--- src/rtl/fir_tap_sequencer_mac.sv ---
// Tap sequencer and multiply-accumulate engine for one 64-tap FIR band.
// Shifts the sample delay line, sweeps the tap index, and emits a rounded, saturated Q1.15 result.
module fir_tap_sequencer_mac #(
  parameter int NUM_TAPS = 64,
  parameter int COUNT_W  = 6,
  parameter int DATA_W   = 16,
  parameter int GUARD_W  = 6
) (
  input  logic               clk,
  input  logic               rst,
  input  logic               i_sample_valid,
  output logic               o_ready,
  output logic               o_shift,
  output logic [COUNT_W-1:0] o_current_count,
  input  logic [DATA_W-1:0]  i_tap_sample,
  input  logic [DATA_W-1:0]  i_coeff,
  output logic [DATA_W-1:0]  o_sample,
  output logic               o_valid,
  output logic               o_overrun
);

  localparam int PROD_W = 2 * DATA_W;
  localparam int ACC_W  = PROD_W + GUARD_W;
  localparam int HI_W   = ACC_W - DATA_W + 1;
  localparam logic [ACC_W-1:0] RND_HALF = {{(ACC_W-1){1'b0}}, 1'b1} << (DATA_W - 2);
  localparam logic [COUNT_W-1:0] LAST_TAP = COUNT_W'(NUM_TAPS - 1);

  typedef enum logic [1:0] {
    IDLE  = 2'd0,
    LOAD  = 2'd1,
    MAC   = 2'd2,
    DRAIN = 2'd3
  } state_t;

  state_t                     state;
  state_t                     state_next;
  logic                       accept;
  logic                       shift_next;
  logic                       last_tap;
  logic [COUNT_W-1:0]         count;
  logic [COUNT_W-1:0]         count_next;
  logic signed [PROD_W-1:0]   prod;
  logic                       prod_valid;
  logic signed [ACC_W-1:0]    acc;
  logic signed [ACC_W-1:0]    prod_ext;
  logic signed [ACC_W-1:0]    final_sum;
  logic signed [ACC_W-1:0]    rounded;
  logic [HI_W-1:0]            rounded_hi;
  logic                       sat_over;
  logic [DATA_W-1:0]          sat_value;

  assign accept          = i_sample_valid && (state == IDLE);
  assign last_tap        = (count == LAST_TAP);
  assign o_current_count = count;

  // State register
  always_ff @(posedge clk or posedge rst) begin
    if (rst) begin
      state <= IDLE;
    end else begin
      state <= state_next;
    end
  end

  // Next-state logic
  always_comb begin
    state_next = state;
    case (state)
      IDLE:    if (accept)   state_next = LOAD;
      LOAD:                  state_next = MAC;
      MAC:     if (last_tap) state_next = DRAIN;
      DRAIN:                 state_next = IDLE;
      default:               state_next = IDLE;
    endcase
  end

  // Output / control decode
  always_comb begin
    o_ready    = 1'b0;
    shift_next = 1'b0;
    count_next = '0;
    case (state)
      IDLE: begin
        o_ready    = 1'b1;
        shift_next = accept;
      end
      MAC:     count_next = count + 1'b1;
      default: count_next = '0;
    endcase
  end

  // Sequencer registers: shift strobe, tap index, overrun flag
  always_ff @(posedge clk or posedge rst) begin
    if (rst) begin
      o_shift   <= 1'b0;
      count     <= '0;
      o_overrun <= 1'b0;
    end else begin
      o_shift <= shift_next;
      count   <= count_next;
      if (i_sample_valid && (state != IDLE)) begin
        o_overrun <= 1'b1;
      end
    end
  end

  // Product pipeline: one product per MAC cycle, accumulated on the following edge
  always_ff @(posedge clk or posedge rst) begin
    if (rst) begin
      prod       <= '0;
      prod_valid <= 1'b0;
    end else begin
      if (state == MAC) begin
        prod       <= $signed(i_tap_sample) * $signed(i_coeff);
        prod_valid <= 1'b1;
      end else begin
        prod_valid <= 1'b0;
      end
    end
  end

  assign prod_ext  = {{GUARD_W{prod[PROD_W-1]}}, prod};
  assign final_sum = acc + prod_ext;

  always_ff @(posedge clk or posedge rst) begin
    if (rst) begin
      acc <= '0;
    end else if (accept) begin
      acc <= '0;
    end else if (prod_valid) begin
      acc <= final_sum;
    end
  end

  // Round half up at bit 14, then clamp when the upper bits are not a pure sign extension
  assign rounded    = $signed(final_sum + RND_HALF) >>> (DATA_W - 1);
  assign rounded_hi = rounded[ACC_W-1:DATA_W-1];
  assign sat_over   = !((&rounded_hi) || !(|rounded_hi));

  always_comb begin
    sat_value = rounded[DATA_W-1:0];
    if (sat_over) begin
      sat_value = rounded[ACC_W-1] ? {1'b1, {(DATA_W-1){1'b0}}}
                                   : {1'b0, {(DATA_W-1){1'b1}}};
    end
  end

  always_ff @(posedge clk or posedge rst) begin
    if (rst) begin
      o_sample <= '0;
      o_valid  <= 1'b0;
    end else begin
      o_valid <= (state == DRAIN);
      if (state == DRAIN) begin
        o_sample <= sat_value;
      end
    end
  end

endmodule

--- config.mk ---
export PLATFORM = asap7
export DESIGN_NAME = fir_tap_sequencer_mac
export DESIGN_NICKNAME = d
export VERILOG_FILES = /design/src/rtl/fir_tap_sequencer_mac.sv
export SDC_FILE = /design/constraint.sdc
export NUM_CORES = 1
export LEC_CHECK = 0
export BUFFER_PORTS_ARGS = -buffer_cell BUFx2_ASAP7_75t_R
export CORE_MARGIN = 1
export CORE_UTILIZATION = 40
export CORNER = BC
export DETAILED_ROUTE_END_ITERATION = 12
export RECOVER_POWER = 25
export SETUP_SLACK_MARGIN = 20.0
export SLEW_MARGIN = 15
export SYNTH_ARGS = -nofsm -noshare
export SYNTH_HDL_FRONTEND = slang
export SYNTH_SLANG_ARGS = --single-unit
export TNS_END_PERCENT = 1
--- constraint.sdc ---
# times in ps, capacitances in fF
create_clock -name clk -period 963 [get_ports clk]
set_clock_uncertainty 20 [all_clocks]
set_input_delay 144.45 -clock clk [delete_from_list [all_inputs] [get_ports clk]]
set_output_delay 144.45 -clock clk [all_outputs]
set_load 3 [all_outputs]
== Yosys cells after proc, flatten, opt, wreduce, memory -nomap -nowiden ==
Index checks and enable logic that the tools add are counted.

* Output and inout port bits: 26
* Input port bits: 35
* Flip-flop bits (word level): 98

* Equality and inequality tests: 6
* Reductions and logical operators: 10
* Muxes and demuxes: 11
* Add/subtract/negate cells: 3
* Multipliers: 1

{| class="wikitable"
|+ Operators by type and width
! kind !! number
|-
| 38-bit two-way mux || 2
|-
| 38-bit by 15-bit adder with 38-bit output (second input constant) || 1
|-
| 38-bit by 32-bit adder with 38-bit output || 1
|-
| 16-bit by 16-bit multiplier with 32-bit output || 1
|-
| 16-bit two-way mux || 2
|-
| 2-bit one-hot mux with 4 select lines || 1
|-
| 8-bit AND reduction || 1
|-
| 8-bit OR reduction || 1
|-
| 6-bit by 1-bit adder with 6-bit output (second input constant) || 1
|-
| 6-bit == test (second input constant) || 1
|-
| 6-bit two-way mux || 1
|-
| 2-bit == test (second input constant) || 2
|-
| 2-bit two-way mux || 2
|-
| 2-bit != test (second input constant) || 2
|-
| 2-bit nonzero test || 2
|-
| 1-bit two-way mux || 3
|-
| 2-bit by 1-bit == test with 1-bit output (second input constant) || 1
|-
| 1-bit logical AND || 2
|-
| 2-bit logical NOT || 1
|-
| 2-bit AND reduction || 1
|-
| 1-bit logical NOT || 1
|-
| 1-bit logical OR || 1
|}

== Longest topological paths before layout ==
Gate-level depths: netlist of run 1.

* Depth in word-level cells: 6
* Gate-level depth with buffers: 31
* Depth with buffers taken out: 29

== Worst setup path before layout of run 1 ==
Ideal clock, no wire load.

* Kind: input-to-reg
* From: input port i_coeff[1]
* To: register prod[30]
* Path slack: 92.7 ps
* Data arrival time: 835.5 ps
* Setup time: 14.8 ps
* Stages: 31
* Required time: 928.2 ps
* Cell sequence: BUFx2 -> BUFx2 -> AND2x2 -> FAx1 -> XOR2x2 -> XOR2x2 -> FAx1 -> INVx1 -> FAx1 -> BUFx2 -> OR4x1 -> INVx1 -> OAI21x1 -> AND4x1 -> OAI21x1 -> FAx1 -> MAJx2 -> MAJx2 -> AO21x1 -> AO21x1 -> AOI221x1 -> OA221x2 -> AO211x2 -> OA211x2 -> OR4x1 -> NAND2x1 -> AO21x1 -> MAJx2 -> MAJx2 -> XNOR2x2 -> AO21x1

* Word-level cells in the longest chain between the ends: 1

{| class="wikitable"
|+ Ends and longest elaborated chain
! what !! RTL line !! source
|-
| start: declaration || 16 || <nowiki>input logic [DATA_W-1:0] i_coeff,</nowiki>
|-
| 16-bit by 16-bit multiplier with 32-bit output || 114 || <nowiki>prod <= $signed(i_tap_sample) * $signed(i_coeff);</nowiki>
|-
| end signal: assignment || 114 ||
|-
| end: declaration || 42 || <nowiki>logic signed [PROD_W-1:0] prod;</nowiki>
|}

Every way passes these cells.
A chain may end at the register's enable or synchronous reset.

== Final worst setup path of run 1 ==
* From: input port i_coeff[4]
* To: register prod[30]

Same word-level chain as after synthesis.

==> results of run 1 <==
-- final timing paths --
path	to	cells past startpoint	startpoint
min reg2reg	o_overrun	1	o_overrun
min in group asynchronous	o_overrun	2	rst
min	o_overrun	1	o_overrun
max	prod[30]	26	i_coeff[4]
max reg2reg	o_sample[4]	17	prod[0]
max in group asynchronous	prod[25]	3	rst
-- cells in the mapped netlist, drive strengths merged, types with 5 or more instances --
| master | number |
|---|---|
| AND3 | 42 |
| AO221 | 6 |
| AND2 | 260 |
| AND4 | 23 |
| AO31 | 5 |
| OR4 | 14 |
| OR5 | 5 |
| NAND3 | 6 |
| MAJ | 68 |
| NOR2 | 79 |
| NAND2 | 150 |
| OR3 | 46 |
| OR2 | 50 |
| OAI22 | 7 |
| DFFASRHQN | 98 |
| FA | 231 |
| AO211 | 6 |
| AO32 | 5 |
| OAI21 | 24 |
| XNOR2 | 128 |
| INV | 429 |
| OA21 | 64 |
| BUF | 111 |
| AO21 | 47 |
| XOR2 | 109 |
| AOI21 | 20 |
| AOI22 | 17 |
| OA211 | 39 |
-- layout make-up --
class	instances	area [µm²]
well taps	184	5.37
fillers	3205	360
inverters	429	18.8
clock inverters	5	0.642
flip-flops and latches	98	37.1
multi-input cells	1474	187
repair buffers	86	6.63
clock buffers	11	1.82
tie cells	98	4.29
-- sequential cells by signal, summed over array words and instances (netlist names) --
| register | cells |
|---|---|
| o_current_count | 6 |
| o_overrun | 1 |
| acc | 38 |
| o_sample | 16 |
| prod_valid | 1 |
| o_shift | 1 |
| o_valid | 1 |
| state | 2 |
| prod | 32 |
-- layer usage --
metal  vias up  routed length [µm]  track usage (%)  share of wire (%)
M1        6046                   -                -                  -
M7           -                   0                0                  0
M4          44                 276            0.999                5.8
M6           0                   0                0                  0
M3         720                2450             17.0                 51
M2        9603                1980             20.2                 42
M5           0                  61             1.15                1.3
-- cell families (layout without fill, tap and decap cells) --
kind of cell | Yosys count | after routing | synth area share, %
and+or+nand+nor | 681 | 681 | 24.5
buffers and inverters | 540 | 531 | 10.8
adders and majority gates | 299 | 299 | 22.3
AOI/OAI and AO/OA | 257 | 257 | 12.4
xor gates and xnor gates | 237 | 237 | 15.2
DFF | 98 | 98 | 14.8
other | 1 | 98 | 0.0174
-- worst reg2reg max path, stage delays in order (launching register included) --
cell and delay, ps:
DFFASRHQNx1_ASAP7_75t_R 55, NOR2x1_ASAP7_75t_R 16, FAx1_ASAP7_75t_R 22, MAJx2_ASAP7_75t_R 25, MAJx2_ASAP7_75t_R 21, OA211x2_ASAP7_75t_R 24, OR3x1_ASAP7_75t_R 24, AO211x2_ASAP7_75t_R 21
AND2x4_ASAP7_75t_R 17, OA21x2_ASAP7_75t_R 20, XOR2x2_ASAP7_75t_R 20, OR4x2_ASAP7_75t_R 41, OR5x1_ASAP7_75t_R 54, OR3x1_ASAP7_75t_R 29, AO21x1_ASAP7_75t_R 18, OAI22x1_ASAP7_75t_R 60
NAND2x1_ASAP7_75t_R 18, AOI22x1_ASAP7_75t_R 13
-- through the flow --
step / utilization [%] / setup WS (ps) / hold WS [ps]
2_1_floorplan: - / 92.7 / 15.8
3_3_place_gp: 41.7 / 21.7 / 17.1
3_5_place_dp: 41.7 / 6.61 / 17.8
4_1_cts: 42.1 / 53.7 / 18.0
5_1_grt: 42.1 / 24.1 / 19.1
6_report: 42.1 / 48.2 / 17.9
==> PnR_summary.wiki, run 1 <==
{| class="wikitable"
! Metric !! Value
|-
| Routed WL || between 4000 and 5000 µm
|-
| Number of buffers inserted during clock tree synthesis || 9
|-
| Crit path time final || 915 ps
|-
| Effective utilization at floorplan || 40.4%
|-
| Delay-heaviest family, CP || adder cells
|-
| Slew margin rel. || 24.7%
|-
| Die outline area || approximately 730 µm²
|-
| First-pass GRT wire length || 7860 µm
|-
| Netlist area before placement || approximately 250 µm²
|-
| Worst min-delay path class || reg2reg
|-
| Average wire length per cell after detail routing || 2.00 µm
|-
| Post-synthesis sequential area ratio || 14.8%
|-
| Number of failing hold endpoints at the final stage || 0
|-
| Post-Syn Area per Cell || 0.119 µm²
|-
| Final design area excluding fillers || ~260 µm²
|-
| Result of the run || complete, no violations
|-
| Most common cell on crit path || FAx1_ASAP7_75t_R
|-
| Placed Area || ~260 µm²
|-
| Ports placed on the boundary || between 60 and 70
|-
| Slack of the worst reg-to-reg path || 427 ps
|-
| Launching element type of the critical path || primary input
|-
| Placed insts || 2368
|-
| Number of DRC markers in iteration 0 || 513
|-
| Setup repair after global routing missed its margin || no
|-
| Number of search-and-repair iterations in the first detailed-routing pass || 4
|-
| Count of hold-fix buffers inserted at cts || 0
|-
| Share of async-settable or async-resettable flops after synthesis || 100%
|-
| Final routed DRC violation total || 0
|-
| Number of synthesis warnings || 1
|-
| Max Fclk || about 1.1 GHz
|-
| Bufs and invs on worst path || 3
|-
| HPWL after detailed placement || 3940 µm
|-
| Global routing usage summed across all routing layers || roughly 8.1%
|-
| Final ANT Viol Nets || 0
|-
| Vias in the first global route || approximately 16000
|-
| Residual overflow from global routing || 0
|-
| Pin count of the biggest net entering global routing || 65
|-
| Synthesis-to-finish area growth || 4.09%
|-
| Clock latency on the worst-skew pair || 46 ps
|-
| Gate count after technology mapping || 2113
|-
| Cell chosen for the clock root || BUFx8_ASAP7_75t_R
|-
| # nets final || 2462
|-
| Number of standard cells in the layout, taps in and fillers out || 2385
|-
| Deepest level of the CTS H-tree || 3
|-
| CP peak stage delay || ~150 ps
|-
| Number of sinks on the clock net || 98
|-
| Share of post-route cells with drive strength above 1 || 38.4%
|-
| Buffer depth of the longest clock path || 2
|-
| Endpoints failing setup || 0
|-
| Core area || between 600 and 700 µm²
|-
| Worst endpoint data arrival time || 925 ps
|-
| Count of state elements after synthesis || 98
|-
| Library cell contributing the largest single delay on the critical path || FAx1_ASAP7_75t_R
|-
| Portion of the clock cycle consumed by the worst path in the final layout || between 90% and 100%
|-
| MaxCap Viol Count || 0
|-
| Most used DFF post-synth || DFFASRHQNx1_ASAP7_75t_R
|-
| Clock slew at reported path FFs || 14 ps
|-
| Transition time at the pin with the least slew margin || between 200 and 250 ps
|-
| Proportion of netlist area held by the largest area contributor || 18.8%
|-
| Type of destination of the critical path || flop
|-
| Max-slew violations || 0
|-
| Die extent in x || approximately 27 µm
|-
| Number of gates resized after cts || 0
|-
| Placer's final routability congestion estimate || 0.569
|-
| Distinct cell type count of the synthesized netlist || 49
|-
| Clock tree from TritonCTS || built
|-
| Top library cells by usage in the layout, fill and taps aside || INVx1_ASAP7_75t_R (429), AND2x2_ASAP7_75t_R (258), FAx1_ASAP7_75t_R (231), NAND2x1_ASAP7_75t_R (148), XNOR2x2_ASAP7_75t_R (126)
|-
| Count of input and output buffers || 60
|-
| Post-CTS setup repair buffer count || 0
|-
| Cell type with the highest aggregate area in the netlist || FAx1_ASAP7_75t_R
|-
| Top post-synthesis cells by area || FAx1_ASAP7_75t_R (19%), DFFASRHQNx1_ASAP7_75t_R (15%), AND2x2_ASAP7_75t_R (9.0%)
|-
| Commonest non-fill, non-tap cell in the layout || INVx1_ASAP7_75t_R
|-
| Maximum fanout count along the critical path || 13
|-
| Vias || ~16000
|-
| Chip Height || approximately 27 µm
|-
| Mean number of vias per cell || between 6 and 7
|-
| Setup TNS after final layout || 0 ps
|-
| Class of the most critical setup path || in2reg
|-
| Required time of the critical path || 973 ps
|-
| Standard-cell rows || 92
|-
| Antenna diode count || 0
|}
Power of run 1 is left out: the tool's default activity adds up to more than one toggle a clock period on the data nets, which glitch-free logic cannot reach.
==> run 2: changes to the inputs <==
CORE_ASPECT_RATIO = 1.4   (was not set)
==> PnR_summary.wiki, run 2 (synthesis results as in run 1) <==
{| class="wikitable"
! Metric !! Value
|-
| Required time of the critical path || 972 ps (about the same)
|-
| Flip-flop count of the largest register after layout || 38 (unchanged)
|-
| First-pass GRT wire length || 7630 µm (-2.9%)
|-
| Number of buffers inserted during clock tree synthesis || 9 (unchanged)
|-
| Number of failing hold endpoints at the final stage || 0 (unchanged)
|-
| Most common cell on crit path || FAx1_ASAP7_75t_R
|-
| Endpoints failing setup || 0 (unchanged)
|-
| Pin count of the biggest net entering global routing || 56 (-14%)
|-
| Result of the run || complete, no violations
|-
| Area taken by multi-input logic gates || 187 µm² (unchanged)
|-
| Final routed DRC violation total || 0 (unchanged)
|-
| Number of sinks on the clock net || 98 (unchanged)
|-
| Number of search-and-repair iterations in the first detailed-routing pass || 4 (unchanged)
|-
| MaxCap Viol Count || 0 (unchanged)
|-
| Synthesis-to-finish area growth || 4.66%
|-
| Library cell contributing the largest single delay on the critical path || FAx1_ASAP7_75t_R
|-
| Clock slew at reported path FFs || 19 ps (+5 ps)
|-
| Placer's final routability congestion estimate || 0.557 (-2.1%)
|-
| Vias || 16000 (-2.5%)
|-
| Type of destination of the critical path || flop
|-
| Transition time at the pin with the least slew margin || 281 ps (+40.2 ps)
|-
| Core area || 621 µm² (about the same)
|-
| Final ANT Viol Nets || 0 (unchanged)
|-
| Chip Height || 31.6 µm (+17%)
|-
| Die extent in x || 23.2 µm (-14%)
|-
| Buffer depth of the longest clock path || 2 (unchanged)
|-
| Count of input and output buffers || 60 (unchanged)
|-
| Maximum fanout count along the critical path || 21 (+8)
|-
| Area taken by flip-flops and latches || 37.1 µm² (unchanged)
|-
| Commonest non-fill, non-tap cell in the layout || INVx1_ASAP7_75t_R
|-
| Number of fill cells in the layout || 3229 (+0.75%)
|-
| Max-slew violations || 0 (unchanged)
|-
| Placed Area || 260 µm² (+0.35%)
|-
| Class of the most critical setup path || in2reg
|-
| Largest registers || acc: 38 flops, prod: 32 flops, o_sample: 16 flops
|-
| Average wire length per cell after detail routing || 1.89 µm (-5.9%)
|-
| Cell chosen for the clock root || BUFx8_ASAP7_75t_R
|-
| Count of hold-fix buffers inserted at cts || 0 (unchanged)
|-
| Slew margin rel. || 12.2% (-13 points)
|-
| CP peak stage delay || 145 ps (-5 ps)
|-
| Routed WL || 4560 µm (-4.6%)
|-
| Portion of the clock cycle consumed by the worst path in the final layout || 95.2% (+0.25 points)
|-
| # nets final || 2460 (-0.081%)
|-
| Setup TNS after final layout || 0 ps (unchanged)
|-
| Ports placed on the boundary || 61 (unchanged)
|-
| Antenna diode count || 0 (unchanged)
|-
| Post-CTS setup repair buffer count || 0 (unchanged)
|-
| Global routing usage summed across all routing layers || 7.79% (-0.32 points)
|-
| Worst min-delay path class || reg2reg
|-
| Hold slack final || 17.7 ps (-0.160 ps)
|-
| Clock latency on the worst-skew pair || 46 ps (about the same)
|-
| Crit path time final || 917 ps (+2.39 ps)
|-
| Effective utilization at floorplan || 40.4% (about the same)
|-
| Final design area excluding fillers || 263 µm² (+0.55%)
|-
| Mean number of vias per cell || 6.62 (-3.8%)
|-
| Setup repair after global routing missed its margin || no
|-
| Max Fclk || 1.09 GHz (-0.26%)
|-
| Residual overflow from global routing || 0 (unchanged)
|-
| Share of post-route cells with drive strength above 1 || 38.4% (-0.056 points)
|-
| Clock tree from TritonCTS || built
|-
| Die outline area || 733 µm² (+0.20%)
|-
| Deepest level of the CTS H-tree || 3 (unchanged)
|-
| Launching element type of the critical path || primary input
|-
| Reg with most FFs || acc
|-
| Worst endpoint data arrival time || 927 ps (+2 ps)
|-
| Number of gates resized after cts || 0 (unchanged)
|-
| Standard-cell rows || 109 (+18%)
|-
| HPWL after detailed placement || 3910 µm (-0.84%)
|-
| Number of DRC markers in iteration 0 || 523 (+1.9%)
|-
| Top library cells by usage in the layout, fill and taps aside || INVx1_ASAP7_75t_R (429), AND2x2_ASAP7_75t_R (258), FAx1_ASAP7_75t_R (231), NAND2x1_ASAP7_75t_R (148), XNOR2x2_ASAP7_75t_R (126)
|-
| Vias in the first global route || 15900 (+1.7%)
|}
run 2: cell type report:
class	instances	share of cell area (%)
Multi-Input combinational cell	1474	71.0
Clock buffer	10	0.688
Clock inverter	6	0.483
Tap cell	218	2.42
Sequential cell	98	14.1
Tie cell	98	1.63
Inverter	429	7.14
Timing Repair Buffer	84	2.46
run 2: path summary, 6_finish.rpt:
check / start / to / slack (ps) / cells past startpoint
worst max-delay path: i_coeff[6] / prod[30] / 46 / 26
worst min-delay path: o_overrun / o_overrun / 18 / 1
worst max register to register: prod[0] / o_sample[3] / 428 / 16
worst min register to register: o_overrun / o_overrun / 18 / 1
max in group asynchronous: rst / acc[35] / 619 / 3
min in group asynchronous: rst / o_overrun / 141 / 2
run 2: critical path, delay by kind of cell:
family / cells / cell delay, ps
fa+ha+maj: 9 / 381
xor+xnor: 2 / 54
compound gates: 8 / 177
buf+inv: 3 / 58
simple gates: 4 / 101
run 2: routing by layer:
layer  global-route usage (%)  wire [µm]  part of all wire [%]
M7                          0          0                     0
M6                          0          0                     0
M5                       1.33         71                   1.6
M4                      0.716        201                   4.4
M3                       18.4       2620                    58
M2                       16.7       1660                    37
run 2: stage by stage:
| stage | cells | utilization (%) | worst slack [ps] |
|---|---|---|---|
| final | 2417 | 42.3 | 45.8 |
| after CTS | 2417 | 42.3 | 51.5 |
| after detailed placement | 2401 | 41.8 | 4.05 |
| after global placement | 2401 | 41.8 | 13.9 |
| after global routing | 2417 | 42.3 | 24.7 |
| after floorplan | 2210 | - | 92.7 |
Power of run 2 is left out for the same reason.
==> run 3: changes to the inputs <==
CAP_MARGIN = 20   (was not set)
CELL_PAD_IN_SITES_DETAIL_PLACEMENT = 0   (was not set)
CELL_PAD_IN_SITES_GLOBAL_PLACEMENT = 1   (was not set)
PLACE_DENSITY_LB_ADDON = 0.1   (was not set)
==> PnR_summary.wiki, run 3 (synthesis results as in run 1) <==
{| class="wikitable"
! Metric !! Value
|-
| Worst min-delay path class || reg2reg
|-
| Min-Delay Startpoint || o_overrun
|-
| Cell chosen for the clock root || BUFx8_ASAP7_75t_R
|-
| Synthesis-to-finish area growth || 4.84%
|-
| MaxCap Viol Count || 0 (unchanged)
|-
| Vias in the first global route || 15600 (-1.8%)
|-
| # nets final || 2461 (+0.041%)
|-
| Result of the run || complete, no violations
|-
| Clock slew at reported path FFs || 16 ps (-3 ps)
|-
| Worst slack at placement || 45.6 ps (+41.6 ps)
|-
| Top library cells by usage in the layout, fill and taps aside || INVx1_ASAP7_75t_R (429), AND2x2_ASAP7_75t_R (258), FAx1_ASAP7_75t_R (231), NAND2x1_ASAP7_75t_R (148), XNOR2x2_ASAP7_75t_R (126)
|-
| Die extent in x || 23.2 µm (unchanged)
|-
| Required time of the critical path || 973 ps (about the same)
|-
| CP peak stage delay || 120 ps (-25 ps)
|-
| HPWL after detailed placement || 4130 µm (+5.7%)
|-
| Crit path time final || 867 ps (-50.2 ps)
|-
| Type of destination of the critical path || flop
|-
| Count of input and output buffers || 60 (unchanged)
|-
| Delay-heaviest family, CP || adder cells
|-
| Flip-flop count of the largest register after layout || 38 (unchanged)
|-
| Most common cell on crit path || FAx1_ASAP7_75t_R
|-
| Deepest level of the CTS H-tree || 3 (unchanged)
|-
| Clock tree from TritonCTS || built
|-
| Launching element type of the critical path || primary input
|-
| Worst endpoint data arrival time || 877 ps (-49 ps)
|-
| Number of failing hold endpoints at the final stage || 0 (unchanged)
|-
| Number of buffers inserted during clock tree synthesis || 9 (unchanged)
|-
| Routed WL || 4850 µm (+6.4%)
|-
| Number of DRC markers in iteration 0 || 427 (-18%)
|-
| Mean number of vias per cell || 6.64 (+0.31%)
|-
| Global routing usage summed across all routing layers || 8.27% (+0.48 points)
|-
| Average wire length per cell after detail routing || 2.01 µm (+6.4%)
|-
| Number of search-and-repair iterations in the first detailed-routing pass || 4 (unchanged)
|-
| Slack of the worst reg-to-reg path || 428 ps (about the same)
|-
| Transition time at the pin with the least slew margin || 194 ps (-87.0 ps)
|-
| Library cell contributing the largest single delay on the critical path || FAx1_ASAP7_75t_R
|-
| Placer's final routability congestion estimate || 0.584 (+4.8%)
|-
| Residual overflow from global routing || 0 (unchanged)
|-
| Bufs and invs on worst path || 4 (+1)
|-
| First-pass GRT wire length || 7950 µm (+4.2%)
|-
| Clock latency on the worst-skew pair || 46 ps (about the same)
|-
| Count of hold-fix buffers inserted at cts || 0 (unchanged)
|-
| Path length in cells of the critical path || 25 (-3.8%)
|-
| Setup repair after global routing missed its margin || no
|-
| Reg with most FFs || acc
|-
| Critical path startpoint || i_coeff[4]
|-
| Startpoint of the worst register-to-register path || prod[0]
|-
| Hold endpoint || o_overrun
|-
| Slew margin rel. || 39.4% (+27 points)
|-
| Worst r2r path cells || 17 (+1)
|-
| Chip Height || 31.6 µm (unchanged)
|-
| Number of cells on the worst hold path || 1 (unchanged)
|-
| Pin count of the biggest net entering global routing || 72 (+29%)
|-
| Class of the most critical setup path || in2reg
|-
| Number of gates resized after cts || 0 (unchanged)
|-
| Number of fill cells in the layout || 3361 (+4.1%)
|-
| Standard-cell rows || 109 (unchanged)
|-
| Largest registers || acc: 38 flops, prod: 32 flops, o_sample: 16 flops
|-
| Buffer depth of the longest clock path || 2 (unchanged)
|-
| Share of post-route cells with drive strength above 1 || 38.4% (about the same)
|-
| Effective utilization at floorplan || 40.4% (unchanged)
|-
| Setup slack after layout || 96.0 ps (+50.2 ps)
|-
| Endpoints failing setup || 0 (unchanged)
|-
| Antenna diode count || 0 (unchanged)
|-
| Commonest non-fill, non-tap cell in the layout || INVx1_ASAP7_75t_R
|-
| Max-slew violations || 0 (unchanged)
|-
| Setup TNS after final layout || 0 ps (unchanged)
|-
| Final ANT Viol Nets || 0 (unchanged)
|-
| Vias || 16100 (+0.36%)
|-
| Number of sinks on the clock net || 98 (unchanged)
|-
| Post-CTS setup repair buffer count || 0 (unchanged)
|-
| Ports placed on the boundary || 61 (unchanged)
|-
| Reg2Reg Capture Point || o_sample[3]
|-
| Maximum fanout count along the critical path || 22 (+4.8%)
|-
| Die outline area || 733 µm² (unchanged)
|-
| Max Fclk || 1.15 GHz (+5.8%)
|-
| Portion of the clock cycle consumed by the worst path in the final layout || 90.0% (-5.2 points)
|-
| Core area || 621 µm² (unchanged)
|-
| Final routed DRC violation total || 0 (unchanged)
|}
[run 3: area by class of cell]
class / count / area [µm²] / area share (%)
Timing Repair Buffer: 85 / 6.78 / 2.58
Sequential cell: 98 / 37.1 / 14.1
Multi-Input combinational cell: 1474 / 187 / 70.9
Clock buffer: 9 / 1.57 / 0.598
Tie cell: 98 / 4.29 / 1.63
Inverter: 429 / 18.8 / 7.13
Clock inverter: 7 / 1.63 / 0.621
Tap cell: 218 / 6.36 / 2.42
[run 3: metal layers]
| layer | track usage [%] | wire length (µm) | vias up |
|---|---|---|---|
| M7 | 0 | 0 | - |
| M6 | 0 | 0 | 0 |
| M5 | 1.35 | 76 | 0 |
| M4 | 0.971 | 193 | 47 |
| M3 | 18.6 | 2690 | 458 |
| M2 | 18.8 | 1890 | 9508 |
| M1 | - | - | 6041 |
[run 3: how the worst max path moves through the flow]
stage	end	slack [ps]
after floorplan	prod[30]	93
after global placement	prod[30]	53
after detailed placement	prod[30]	46
after CTS	prod[30]	95
after global routing	prod[30]	75
final	prod[30]	96
[run 3: worst reg2reg max path, delay by kind of cell, from the launching register on]
kind	cells	stage delay (ps)
AND/OR/NAND/NOR	7	200
XOR/XNOR	1	20
AO/OA/AOI/OAI	6	154
adder cells (fa/ha/maj)	3	70
flip-flops	1	56
[run 3: stage by stage]
stage | area (µm²) | hold WS, ps | util (%) | cells
CTS | 263 | 17.5 | 42.3 | 2417
global route | 263 | 18.6 | 42.3 | 2418
finish | 263 | 16.9 | 42.3 | 2418
floorplan | 255 | 15.8 | - | 2210
detailed placement | 260 | 17.3 | 41.8 | 2401
global placement | 260 | 17.1 | 41.8 | 2401
Power of run 3 is left out for the same reason.
